--- config.mk ---
export PLATFORM = asap7
export DESIGN_NAME = fetch_unit
export DESIGN_NICKNAME = d
export VERILOG_FILES = /design/src/rtl/fetch_unit_pkg.sv /design/src/rtl/if_id_reg.sv /design/src/rtl/fetch_unit.sv
export SDC_FILE = /design/constraint.sdc
export NUM_CORES = 1
export LEC_CHECK = 0
export ABC_CLOCK_PERIOD_IN_PS = 310
export BUFFER_PORTS_ARGS = -buffer_cell BUFx2_ASAP7_75t_R
export CAP_MARGIN = 20
export CORE_ASPECT_RATIO = 0.75
export CORE_MARGIN = 1
export CORE_UTILIZATION = 52
export CORNER = BC
export DETAILED_ROUTE_END_ITERATION = 8
export GPL_TIMING_DRIVEN = 1
export PLACE_DENSITY = 0.82
export SYNTH_ARGS = -nofsm -noshare
export SYNTH_HDL_FRONTEND = slang
export SYNTH_SLANG_ARGS = --single-unit
--- constraint.sdc ---
# times in ps, capacitances in fF
create_clock -name clk -period 310 [get_ports clk]
set_clock_uncertainty 15 [all_clocks]
set_input_delay 15.5 -clock clk [delete_from_list [all_inputs] [get_ports clk]]
set_output_delay 15.5 -clock clk [all_outputs]
set_load 0.5 [all_outputs]
--- src/rtl/fetch_unit_pkg.sv ---
// Shared types and constants for the instruction fetch stage.
// Holds the fetch FSM states and the well-known instruction words.
package fetch_unit_pkg;

  localparam int XLEN = 32;

  localparam logic [XLEN-1:0] NOP    = 32'h0000_0013;
  localparam logic [XLEN-1:0] EBREAK = 32'h0010_0073;

  typedef enum logic {
    RUN  = 1'b0,
    HALT = 1'b1
  } fetch_state_t;

endpackage

--- src/rtl/if_id_reg.sv ---
// IF/ID pipeline register: load a new instruction, flush the valid bit,
// or hold. Load wins over flush.
module if_id_reg
  import fetch_unit_pkg::*;
(
  input  logic            clk,
  input  logic            rst,
  input  logic            load,
  input  logic            flush,
  input  logic [XLEN-1:0] load_pc,
  input  logic [XLEN-1:0] load_instr,
  output logic            valid,
  output logic [XLEN-1:0] pc,
  output logic [XLEN-1:0] instr
);

  // Register update: reset, capture, flush, else hold
  always_ff @(posedge clk) begin
    if (rst) begin
      valid <= 1'b0;
      pc    <= '0;
      instr <= NOP;
    end else if (load) begin
      valid <= 1'b1;
      pc    <= load_pc;
      instr <= load_instr;
    end else if (flush) begin
      valid <= 1'b0;
    end
  end

endmodule

--- src/rtl/fetch_unit.sv ---
// Fetch stage: PC register, RUN/HALT FSM, redirect and halt handling.
// Optional macro FETCH_MISALIGN_CHECK_EN traps misaligned redirects.
module fetch_unit
  import fetch_unit_pkg::*;
#(
  parameter logic [31:0] RESET_PC   = 32'h0000_0000,
  parameter int          IMEM_WORDS = 30
) (
  input  logic        clk,
  input  logic        rst,
  output logic [31:0] imem_addr,
  input  logic [31:0] imem_instr,
  input  logic        id_ready,
  input  logic        redirect_valid,
  input  logic [31:0] redirect_pc,
  output logic        id_valid,
  output logic [31:0] id_pc,
  output logic [31:0] id_instr,
  output logic        halted,
  output logic        misalign
);

  localparam logic [31:0] WORDS = 32'(IMEM_WORDS);

  fetch_state_t state;
  logic [31:0]  pc;
  logic         run;
  logic         in_range;
  logic         capture;
  logic         is_ebreak;
  logic         bad_target;
  logic         flush;

  assign imem_addr = pc;
  assign halted    = (state == HALT);
  assign run       = (state == RUN);
  assign in_range  = (pc >> 2) < WORDS;
  assign is_ebreak = (imem_instr == EBREAK);

  assign capture = run && !redirect_valid && in_range
                && (id_ready || !id_valid);

  // In RUN a redirect flushes; in HALT an accepted instruction retires
  assign flush = run ? redirect_valid : (id_valid && id_ready);

`ifdef FETCH_MISALIGN_CHECK_EN
  assign bad_target = redirect_valid && (redirect_pc[1:0] != 2'b00);

  // Sticky misaligned-redirect flag, cleared only by reset
  always_ff @(posedge clk) begin
    if (rst) begin
      misalign <= 1'b0;
    end else if (run && bad_target) begin
      misalign <= 1'b1;
    end
  end
`else
  assign bad_target = 1'b0;
  assign misalign   = 1'b0;
`endif

  // PC and FSM: redirect beats range check beats capture
  always_ff @(posedge clk) begin
    if (rst) begin
      pc    <= RESET_PC;
      state <= RUN;
    end else begin
      unique case (state)
        RUN: begin
          if (redirect_valid) begin
            if (bad_target) begin
              state <= HALT;
            end else begin
              pc <= redirect_pc;
            end
          end else if (!in_range) begin
            state <= HALT;
          end else if (capture) begin
            if (is_ebreak) begin
              state <= HALT;
            end else begin
              pc <= pc + 32'd4;
            end
          end
        end
        default: begin
          state <= HALT;
        end
      endcase
    end
  end

  if_id_reg u_if_id (
    .clk        (clk),
    .rst        (rst),
    .load       (capture),
    .flush      (flush),
    .load_pc    (pc),
    .load_instr (imem_instr),
    .valid      (id_valid),
    .pc         (id_pc),
    .instr      (id_instr)
  );

endmodule

==> summary.log, run 1 <==
INFO  outcome        outcome=finished clean
INFO  synth          ys_ff_latch=98
INFO  timing         final_min_period_over_clock_period=91.4%
INFO  finish         num_antenna_cells=0
INFO  critical_path  cp-end-kind=flip-flop
INFO  floorplanning  placeableCoreArea=122um^2
INFO  placement      post_dp_cell_area=78.5um^2
INFO  drt            wirelength=1870um
INFO  job            maxCapViolations=0
INFO  finish         final_design_area_no_fill=95.3um^2
INFO  synth          ys_top_cells_by_area=DFFHQNx1 43%, OA211x2 8.5%, INVx1 7.4%
INFO  synth          synth_comb_area_leader=simple AND/OR/NAND/NOR gates
INFO  power_and_ir_drop total_leakage_power=61.8nW
INFO  clock_tree     cts-root-buf=BUFx4
INFO  timing         fin_hold_viols=0
INFO  min_path       hold_path.class=in2reg
INFO  finish         area_growth=43.9%
INFO  floorplanning  floorplan.io_pins=167
INFO  global_routing grt_first_pass_wirelength=2810um
INFO  drt            vias=6,358
INFO  power_and_ir_drop power.density_cell_area=11,200nW/um^2
INFO  placement      post-dp-hpwl=1160um
INFO  finish         layout.cells.most_common_list=357 x BUFx2, 112 x INVx1, 98 x DFFHQNx1
INFO  timing         max_freq=3530MHz
INFO  timing         worst_pin_slew=135ps
INFO  drt            ant_nets=0
INFO  critical_path  worstPathRequired=339ps
INFO  global_routing grt_util_all_layers=12.2%
INFO  synth          syn_area_per_cell=0.123um^2
INFO  global_routing grt_start_max_net_pins=57
INFO  power_and_ir_drop clock_power_share=34.2%
INFO  synth          syn-num-nets=605
INFO  critical_path  start_kind=flip-flop
INFO  floorplanning  fp.dieH=11.8um
INFO  drt            wire_per_inst=1.96um
INFO  synth          synth_top_cell_area_share=43.1%
INFO  floorplanning  die-area=177um^2
INFO  synth          synth-main-ff-cell=DFFHQNx1
INFO  critical_path  cp_cell_sequence=AND4x1 > AND2x2 > AND4x1 > AND2x2 > OR2x2 > OA211x2 > BUFx2
INFO  clock_tree     cts_buffer_depth=2
INFO  placement      gp_congestion=0.559
INFO  clock_tree     tritoncts_sinks=98
INFO  critical_path  critical_path_class=reg2reg
INFO  global_routing grt_remaining_overflow=0
INFO  timing         final.min_clock_period=283ps
INFO  power_and_ir_drop fraction_of_power_spent_switching_nets=26.8%
INFO  critical_path  cell_with_the_largest_stage_delay_on_the_worst_path=AND2x2
INFO  drt            drt_iter0_drc=139
INFO  timing         setup_viol=0
INFO  floorplanning  std_cell_rows=35
INFO  critical_path  critical_path.top_delay_family=simple AND/OR/NAND/NOR gates
INFO  floorplanning  start_util=54.1%
INFO  drt            drtPass1Iterations=4
INFO  power_and_ir_drop ir_worst_vdd=5.33mV
INFO  synth          yosys_warnings=1
INFO  drt            drc=0
INFO  clock_tree     clock_tree.htree_level_count=3
INFO  synth          synth_compound_area_share=19.9%
INFO  synth          netlist.top_cell.by_area=DFFHQNx1
INFO  clock_tree     cts_post_setup_buffers_inserted=0
INFO  power_and_ir_drop sequentialPowerShare=47.6%
INFO  critical_path  critical_path_buf_inv_count=1
INFO  timing         finalSetupTns=0ps
INFO  clock_tree     numCtsBuffers=9
INFO  floorplanning  die_w=15.0um
INFO  finish         final_common_cell=BUFx2
INFO  placement      count_of_buffers_from_port_buffering=165
INFO  critical_path  cp_max_fo=44
INFO  timing         report.final.slew_viol_count=0
INFO  synth          post_synth_num_cell_types=35
INFO  timing         rsz0062_at_grt=false
INFO  timing         slew-limit-headroom=57.7%
INFO  clock_tree     worst_setup_hold_path_clk_slew=24ps
INFO  drt            detail_route.vias_per_cell=6.66
INFO  synth          netlist_instances=537
INFO  drt            wl_m3=931um
INFO  synth          synth-simple-area-share=25.2%
INFO  timing         finalWorstSetupSlack=26.5ps
INFO  drt            wl_m2=640um
INFO  critical_path  worstPathArrival=312ps
INFO  synth          synth-async-reset-ratio=0%
INFO  synth          mappedNetlistArea=66.2um^2
INFO  finish         final_layout_size_suffix_gt1_share=57.3%
INFO  finish         num-nets-final=948
INFO  power_and_ir_drop power_switching=0.286mW
INFO  clock_tree     cts_tree=done
INFO  synth          synth_xor_xnor_area_share=0.242%
INFO  critical_path  worst_path_largest_cell_delay=58ps
INFO  placement      dp_worst_setup_slack=43.5ps
INFO  power_and_ir_drop p_int=0.781mW
INFO  drt            m4_routed_length=195um
INFO  power_and_ir_drop pwr-share-comb=18.1%
INFO  synth          yosysSeqAreaShare=43.1%
INFO  synth          synth-adder-area-share=0%
INFO  global_routing grt_pass1_vias=6,094
INFO  clock_tree     cts_resized=0
INFO  clock_tree     insertion_delay=51ps
-- state kept, by name (all words and copies together) (netlist names) --
register	flops
imem_addr	32
u_if_id.pc	32
halted	1
u_if_id.valid	1
u_if_id.instr	32
-- final cells by class --
cell class / count / area [um^2]
inverter: 112 / 4.90
clock inverter: 4 / 0.933
tie: 1 / 0.0437
timing repair buffer: 366 / 26.9
sequential: 98 / 28.6
fill: 578 / 27.1
tap: 70 / 2.04
multi-input combinational: 292 / 30.1
clock buffer: 12 / 1.91
-- power by group through the flow --
| stage | Clock (mW) | Combinational (mW) | Sequential (mW) |
|---|---|---|---|
| after floorplan | 0 | 0.0951 | 0.525 |
| after global placement | 0 | 0.139 | 0.527 |
| after detailed placement | 0 | 0.141 | 0.527 |
| after CTS | 0.366 | 0.179 | 0.508 |
| after global routing | 0.379 | 0.201 | 0.509 |
| final | 0.366 | 0.193 | 0.508 |
-- per-layer routing --
layer  track usage [%]  share of wire [%]
M5                4.45                5.5
M3                25.2                 50
M4                4.47                 10
M6                   0                  0
M2                25.4                 34
M7                   0                  0
-- kinds of logic (layout without fill, tap and decap cells) --
kind of cell / Yosys count / in the layout
compound gates: 109 / 109
buf+inv: 146 / 494
other cells: 1 / 1
simple gates: 182 / 182
flops: 98 / 98
xor+xnor: 1 / 1
-- path summary, 6_finish.rpt --
check | endpoint | slack [ps] | depth (start not counted) | start
worst max-delay path | u_if_id.instr[25] | 27 | 7 | imem_addr[14]
worst min-delay path | u_if_id.valid | 0.9 | 5 | id_ready
worst max register to register | u_if_id.instr[25] | 27 | 7 | imem_addr[14]
worst min register to register | u_if_id.pc[26] | 26 | 2 | u_if_id.pc[26]
-- cells in the mapped netlist, types with 6 or more instances --
cell / number
OR2x2: 43
AND4x1: 12
OR4x1: 12
OR5x1: 6
DFFHQNx1: 98
OR3x1: 9
INVx1: 112
NAND2x1: 26
AND3x1: 39
AND2x2: 18
BUFx2: 30
AOI211x1: 6
AO21x1: 23
OA211x2: 48
NOR2x1: 11
-- worst register-to-register path, delay by kind of cell, from the launching register on --
kind / cells / stage delay [ps]
and+or+nand+nor: 5 / 175
DFF: 1 / 53
AOI/OAI and AO/OA: 1 / 20
buffers and inverters: 1 / 14
-- repair_timing --
action                                 in CTS  in global routing
endpoints found under the hold margin      66                 20
hold buffers                              155                 37
setup endpoints to repair                   0                  0
-- stage by stage --
step / utilization (%) / hold WS, ps / power [mW] / cells
3_5_place_dp: 64.1 / 22.1 / 0.668 / 747
6_report: 77.8 / 0.943 / 1.07 / 955
5_1_grt: 77.8 / 0.0379 / 1.09 / 955
3_3_place_gp: 64.1 / 21.2 / 0.666 / 747
4_1_cts: 75.6 / -23.3 / 1.05 / 918
2_1_floorplan: - / 8.14 / 0.620 / 537
Note: power is estimated with default switching activity, not from simulation.
==> run 2: changes to the inputs <==
Settings changed: ABC_CLOCK_PERIOD_IN_PS 310 to 300.
Clock period 310 ps to 300 ps, I/O delays scaled along.
==> run 2 against run 1 <==
- final cell count up 0.73%
- sequential cell count unchanged
- total power up 1.7%
- hold slack better by 1.7 ps
- core utilization about the same
- fmax up 2.4%
- combinational power up 5%
- critical endpoint is now imem_addr[25]
- largest cell class unchanged
- largest power group unchanged
==> summary.log, run 2 (synthesized netlist as in run 1, its figures left out) <==
INFO  outcome        outcome=finished clean
INFO  clock_tree     tritoncts_sinks=98 [unchanged]
INFO  timing         rsz0062_at_grt=false
INFO  critical_path  worstPathRequired=326ps [-12 ps]
INFO  drt            vias=6,443 [+1.3%]
INFO  power_and_ir_drop power.density_cell_area=11,400nW/um^2 [+1.7%]
INFO  min_path       min_from=id_ready
INFO  critical_path  start_kind=flip-flop
INFO  floorplanning  std_cell_rows=35 [unchanged]
INFO  finish         final_design_area_no_fill=95.4um^2 [about the same]
INFO  floorplanning  die-area=177um^2 [unchanged]
INFO  critical_path  critical_path_class=reg2reg
INFO  clock_tree     cts_post_setup_buffers_inserted=0 [unchanged]
INFO  drt            wirelength=1860um [-0.43%]
INFO  clock_tree     cts_tree=done
INFO  critical_path  reg2reg_to=imem_addr[25]
INFO  critical_path  worst_r2r_path_depth=7 [unchanged]
INFO  critical_path  worstPathArrival=303ps [-9 ps]
INFO  placement      post-dp-hpwl=1170um [+0.78%]
INFO  critical_path  reg_to_reg_slack_setup=23ps [-3 ps]
INFO  timing         final.min_clock_period=277ps [-6.68 ps]
INFO  global_routing grt_remaining_overflow=0 [unchanged]
INFO  placement      dp_cells=748 [+0.13%]
INFO  placement      post_dp_cell_area=78.6um^2 [+0.19%]
INFO  clock_tree     cts-root-buf=BUFx4
INFO  finish         layout.cells.most_common_list=363 x BUFx2, 112 x INVx1, 98 x DFFHQNx1
INFO  clock_tree     numCtsBuffers=9 [unchanged]
INFO  min_path       hold_path.class=in2reg
INFO  clock_tree     cts_resized=0 [unchanged]
INFO  clock_tree     clock_tree.htree_level_count=3 [unchanged]
INFO  drt            drtPass1Iterations=4 [unchanged]
INFO  power_and_ir_drop ir_worst_vdd=4.62mV [-13%]
INFO  floorplanning  fp.dieH=11.8um [unchanged]
INFO  finish         final_layout_size_suffix_gt1_share=57.6% [+0.34 points]
INFO  floorplanning  placeableCoreArea=122um^2 [unchanged]
INFO  finish         num_antenna_cells=0 [unchanged]
INFO  drt            ant_nets=0 [unchanged]
INFO  global_routing grt_pass1_vias=6,039 [-0.90%]
INFO  timing         setup_viol=0 [unchanged]
INFO  finish         area_growth=44.0% [about the same]
INFO  critical_path  cp-end-kind=flip-flop
INFO  min_path       worst_hold_path.num_cells=5 [unchanged]
INFO  finish         final_common_cell=BUFx2
INFO  placement      count_of_buffers_from_port_buffering=165 [unchanged]
INFO  critical_path  critical_path.reg2reg.startpoint=imem_addr[5]
INFO  timing         timing.hold.ws=2.65ps [+1.70 ps]
INFO  floorplanning  start_util=54.1% [unchanged]
INFO  floorplanning  die_w=15.0um [unchanged]
INFO  clock_tree     insertion_delay=50ps [about the same]
INFO  floorplanning  floorplan.io_pins=167 [unchanged]
INFO  drt            drc=0 [unchanged]
INFO  finish         num-nets-final=955 [+0.74%]
INFO  timing         report.final.slew_viol_count=0 [unchanged]
INFO  power_and_ir_drop total_leakage_power=62.3nW [+0.69%]
INFO  timing         slew-limit-headroom=63.6% [+5.8 points]
INFO  clock_tree     cts_buffer_depth=2 [unchanged]
INFO  timing         max_freq=3610MHz [+2.4%]
INFO  power_and_ir_drop totalPowerFinal=1.09mW [+1.7%]
INFO  global_routing grt_util_all_layers=12.1% [-0.055 points]
INFO  timing         worst_pin_slew=117ps [-18.7 ps]
INFO  placement      gp_congestion=0.552 [-1.2%]
INFO  global_routing grt_first_pass_wirelength=2790um [-0.92%]
INFO  job            maxCapViolations=0 [unchanged]
INFO  global_routing grt_start_max_net_pins=57 [unchanged]
INFO  timing         finalSetupTns=0ps [unchanged]
INFO  critical_path  cp_max_fo=7 [-84%]
INFO  drt            wire_per_inst=1.93um [-1.2%]
INFO  timing         fin_hold_viols=0 [unchanged]
INFO  timing         final_min_period_over_clock_period=92.3% [+0.82 points]
INFO  clock_tree     worst_setup_hold_path_clk_slew=23ps [about the same]
INFO  min_path       timing.hold.worst_endpoint=u_if_id.valid
INFO  drt            detail_route.vias_per_cell=6.70 [+0.60%]
INFO  finish         layout.cells.non_filler=962 [+0.73%]
INFO  drt            drt_iter0_drc=161 [+16%]
==> run 2: layer usage <==
metal,track usage [%],wire (um),up-vias
M2,25.6,643,3314
M5,3.99,104,0
M7,0,0,-
M4,4.31,210,118
M1,-,-,2487
M6,0,0,0
M3,25.2,902,524
==> run 2: timing repair <==
action	4_1_cts	5_1_grt
hold buffers	156	42
setup endpoints to repair	0	0
hold endpoints to repair	66	19
==> run 2: critical path, cell delays in order, from the launching register on <==
cell      delay [ps]
DFFHQNx1          50
OR5x1             42
OR5x2             49
OR3x2             36
OR4x1             30
AOI21x1            9
BUFx2             16
AO32x2            20
==> run 2: worst max path at each step <==
| stage | to | from | cells after the start | slack [ps] |
|---|---|---|---|---|
| floorplan | imem_addr[25] | imem_addr[5] | 6 | 51 |
| global placement | imem_addr[28] | imem_addr[5] | 6 | 41 |
| detailed placement | imem_addr[25] | imem_addr[5] | 6 | 39 |
| CTS | u_if_id.instr[14] | imem_addr[14] | 8 | 33 |
| global route | imem_addr[25] | imem_addr[5] | 7 | 18 |
| finish | imem_addr[25] | imem_addr[5] | 7 | 23 |
==> run 2: stage by stage <==
stage	setup WS, ps	utilization (%)
final	23.2	77.9
after global routing	17.7	77.9
after CTS	32.5	75.4
after detailed placement	38.8	64.2
after global placement	41.0	64.2
after floorplan	50.7	-
==> run 2: final cells by class <==
class                   count  area (um^2)
well taps                  70         2.04
multi-input cells         292         30.1
inverters                 112         4.90
clock inverters             4        0.452
repair buffers            373         27.5
flip-flops and latches     98         28.6
fillers                   599         27.1
clock buffers              12         1.82
tie cells                   1       0.0437
==> run 2: power breakdown <==
part	switching (mW)	internal, mW
logic	0.0862	0.116
registers	0.0162	0.509
clock network	0.184	0.174
total	0.287	0.799
==> run 3: changes to the inputs <==
Settings changed: RECOVER_POWER set to 100.
==> run 3 against run 2 <==
- wire length up 0.16%
- setup slack worse by 6.5 ps
- non-clock buffer count is the same
- final cell count unchanged
- via count about the same
- critical path depth increased by 1
- combinational power barely moved
- sequential share of layout area is essentially flat
- fmax decreased by 2.3%
- global-route usage did not move
- clock-buffer cell count did not move
- critical endpoint is now imem_addr[30]
- largest cell class unchanged
==> summary.log, run 3 (synthesized netlist as in run 1, its figures left out) <==
INFO  finish         final_design_area_no_fill=95.2um^2 [-0.15%]
INFO  finish         layout.cells.most_common_list=367 x BUFx2, 112 x INVx1, 98 x DFFHQNx1
INFO  timing         worst_pin_slew=130ps [+13.8 ps]
INFO  finish         post-route-util=77.7% [-0.12 points]
INFO  floorplanning  die-area=177um^2 [unchanged]
INFO  finish         area_growth=43.7%
INFO  clock_tree     numCtsBuffers=9 [unchanged]
INFO  floorplanning  start_util=54.1% [unchanged]
INFO  clock_tree     worst_setup_hold_path_clk_slew=23ps [about the same]
INFO  critical_path  critical_path_class=reg2reg
INFO  floorplanning  floorplan.io_pins=167 [unchanged]
INFO  floorplanning  placeableCoreArea=122um^2 [unchanged]
INFO  finish         num-nets-final=955 [unchanged]
INFO  drt            drt_iter0_drc=176 [+9.3%]
INFO  global_routing grt_pass1_vias=6,039 [unchanged]
INFO  finish         final_layout_size_suffix_gt1_share=57.3% [-0.34 points]
INFO  clock_tree     clock_tree.htree_level_count=3 [unchanged]
INFO  timing         setup_viol=0 [unchanged]
INFO  drt            wl_m3=907um [+0.55%]
INFO  placement      dp_worst_setup_slack=38.8ps [unchanged]
INFO  critical_path  worst_path_largest_cell_delay=42ps [-7 ps]
INFO  clock_tree     insertion_delay=50ps [about the same]
INFO  drt            wl_m2=644um [+0.16%]
INFO  min_path       hold_path.class=in2reg
INFO  drt            drtPass1Iterations=4 [unchanged]
INFO  floorplanning  fp.dieH=11.8um [unchanged]
INFO  timing         final_min_period_over_clock_period=94.4% [+2.2 points]
INFO  critical_path  worst_r2r_path_depth=8 [+1]
INFO  critical_path  cp_cell_sequence=BUFx2 > NAND2x1 > OR5x1 > OR5x1 > AO21x2 > NAND2x1 > AO32x2 > BUFx2
INFO  job            maxCapViolations=0 [unchanged]
INFO  drt            wirelength=1860um [+0.16%]
INFO  clock_tree     cts_buffer_depth=2 [unchanged]
INFO  global_routing grt_first_pass_wirelength=2790um [unchanged]
INFO  placement      gp_congestion=0.552 [unchanged]
INFO  placement      count_of_buffers_from_port_buffering=165 [unchanged]
INFO  timing         finalSetupTns=0ps [unchanged]
INFO  global_routing grt_remaining_overflow=0 [unchanged]
INFO  power_and_ir_drop power.density_cell_area=11,400nW/um^2 [about the same]
INFO  power_and_ir_drop total_leakage_power=62.0nW [-0.46%]
INFO  floorplanning  die_w=15.0um [unchanged]
INFO  critical_path  worst-path-stages=8 [+1]
INFO  outcome        outcome=finished clean
INFO  timing         final.min_clock_period=283ps [+6.52 ps]
INFO  drt            wire_per_inst=1.94um [+0.16%]
INFO  drt            detail_route.vias_per_cell=6.70 [about the same]
INFO  drt            drc=0 [unchanged]
INFO  timing         rsz0062_at_grt=false
INFO  global_routing grt_util_all_layers=12.1% [unchanged]
INFO  critical_path  critical_path.top_delay_family=simple AND/OR/NAND/NOR gates
INFO  clock_tree     cts-root-buf=BUFx4
INFO  placement      post-dp-hpwl=1170um [unchanged]
INFO  placement      post_dp_cell_area=78.6um^2 [unchanged]
INFO  drt            m4_routed_length=206um [-1.9%]
INFO  clock_tree     tritoncts_sinks=98 [unchanged]
INFO  critical_path  worstPathRequired=327ps [about the same]
INFO  clock_tree     cts_resized=0 [unchanged]
INFO  timing         slew-limit-headroom=59.3% [-4.3 points]
INFO  timing         finalWorstSetupSlack=16.7ps [-6.52 ps]
INFO  timing         timing.hold.ws=2.65ps [+0.00926 ps]
INFO  critical_path  worstPathArrival=311ps [+7 ps]
INFO  critical_path  cp-end-kind=flip-flop
INFO  drt            ant_nets=0 [unchanged]
INFO  floorplanning  std_cell_rows=35 [unchanged]
INFO  timing         fin_hold_viols=0 [unchanged]
INFO  finish         num_antenna_cells=0 [unchanged]
INFO  clock_tree     cts_tree=done
INFO  timing         report.final.slew_viol_count=0 [unchanged]
INFO  finish         final_common_cell=BUFx2
INFO  min_path       worst_hold_path.num_cells=5 [unchanged]
INFO  critical_path  critical_path_buf_inv_count=2 [+1]
INFO  global_routing grt_start_max_net_pins=57 [unchanged]
INFO  critical_path  start_kind=flip-flop
INFO  power_and_ir_drop ir_worst_vdd=4.62mV [about the same]
INFO  drt            vias=6,449 [+0.093%]
INFO  critical_path  cell_with_the_largest_stage_delay_on_the_worst_path=DFFHQNx1
INFO  critical_path  cp_max_fo=11 [+4]
INFO  timing         max_freq=3530MHz [-2.3%]
run 3: what timing repair did:
action,CTS,global route
endpoints found under the hold margin,66,19
hold buffers,156,42
setup buffers,0,0
setup endpoints to repair,0,0
run 3: final cells by class:
| class | instances | area [um^2] |
|---|---|---|
| repair buffers | 373 | 27.4 |
| multi-input cells | 292 | 30.0 |
| fillers | 600 | 27.3 |
| well taps | 70 | 2.04 |
| flip-flops and latches | 98 | 28.6 |
| clock inverters | 4 | 0.452 |
| clock buffers | 12 | 1.82 |
| inverters | 112 | 4.90 |
| tie cells | 1 | 0.0437 |
run 3: power by group:
group	internal, mW	switching, mW	leakage, nW
clock network	0.174	0.184	1.97
registers	0.509	0.0162	15.9
logic	0.115	0.0863	44.0
total	0.798	0.286	62.0
run 3: through the flow:
stage / std cells / total power, mW
after detailed placement: 748 / 0.690
after CTS: 920 / 1.07
after global placement: 748 / 0.688
after global routing: 962 / 1.11
final: 962 / 1.08
after floorplan: 537 / 0.641
run 3: metal layers:
layer	share of wire [%]	GRT usage, %
M6	0	0
M7	0	0
M2	35	25.6
M5	5.6	3.99
M3	49	25.2
M4	11	4.31
run 3: tightest hold or removal path, delay by kind of cell:
kind / cells / cell delay (ps)
buffers and inverters: 3 / 28
AO/OA/AOI/OAI: 2 / 37
run 3: final timing paths:
kind	start	endpoint	slack [ps]
max	halted	imem_addr[30]	17
min reg2reg	u_if_id.pc[10]	u_if_id.pc[10]	26
min	id_ready	u_if_id.valid	3
max reg2reg	halted	imem_addr[30]	17
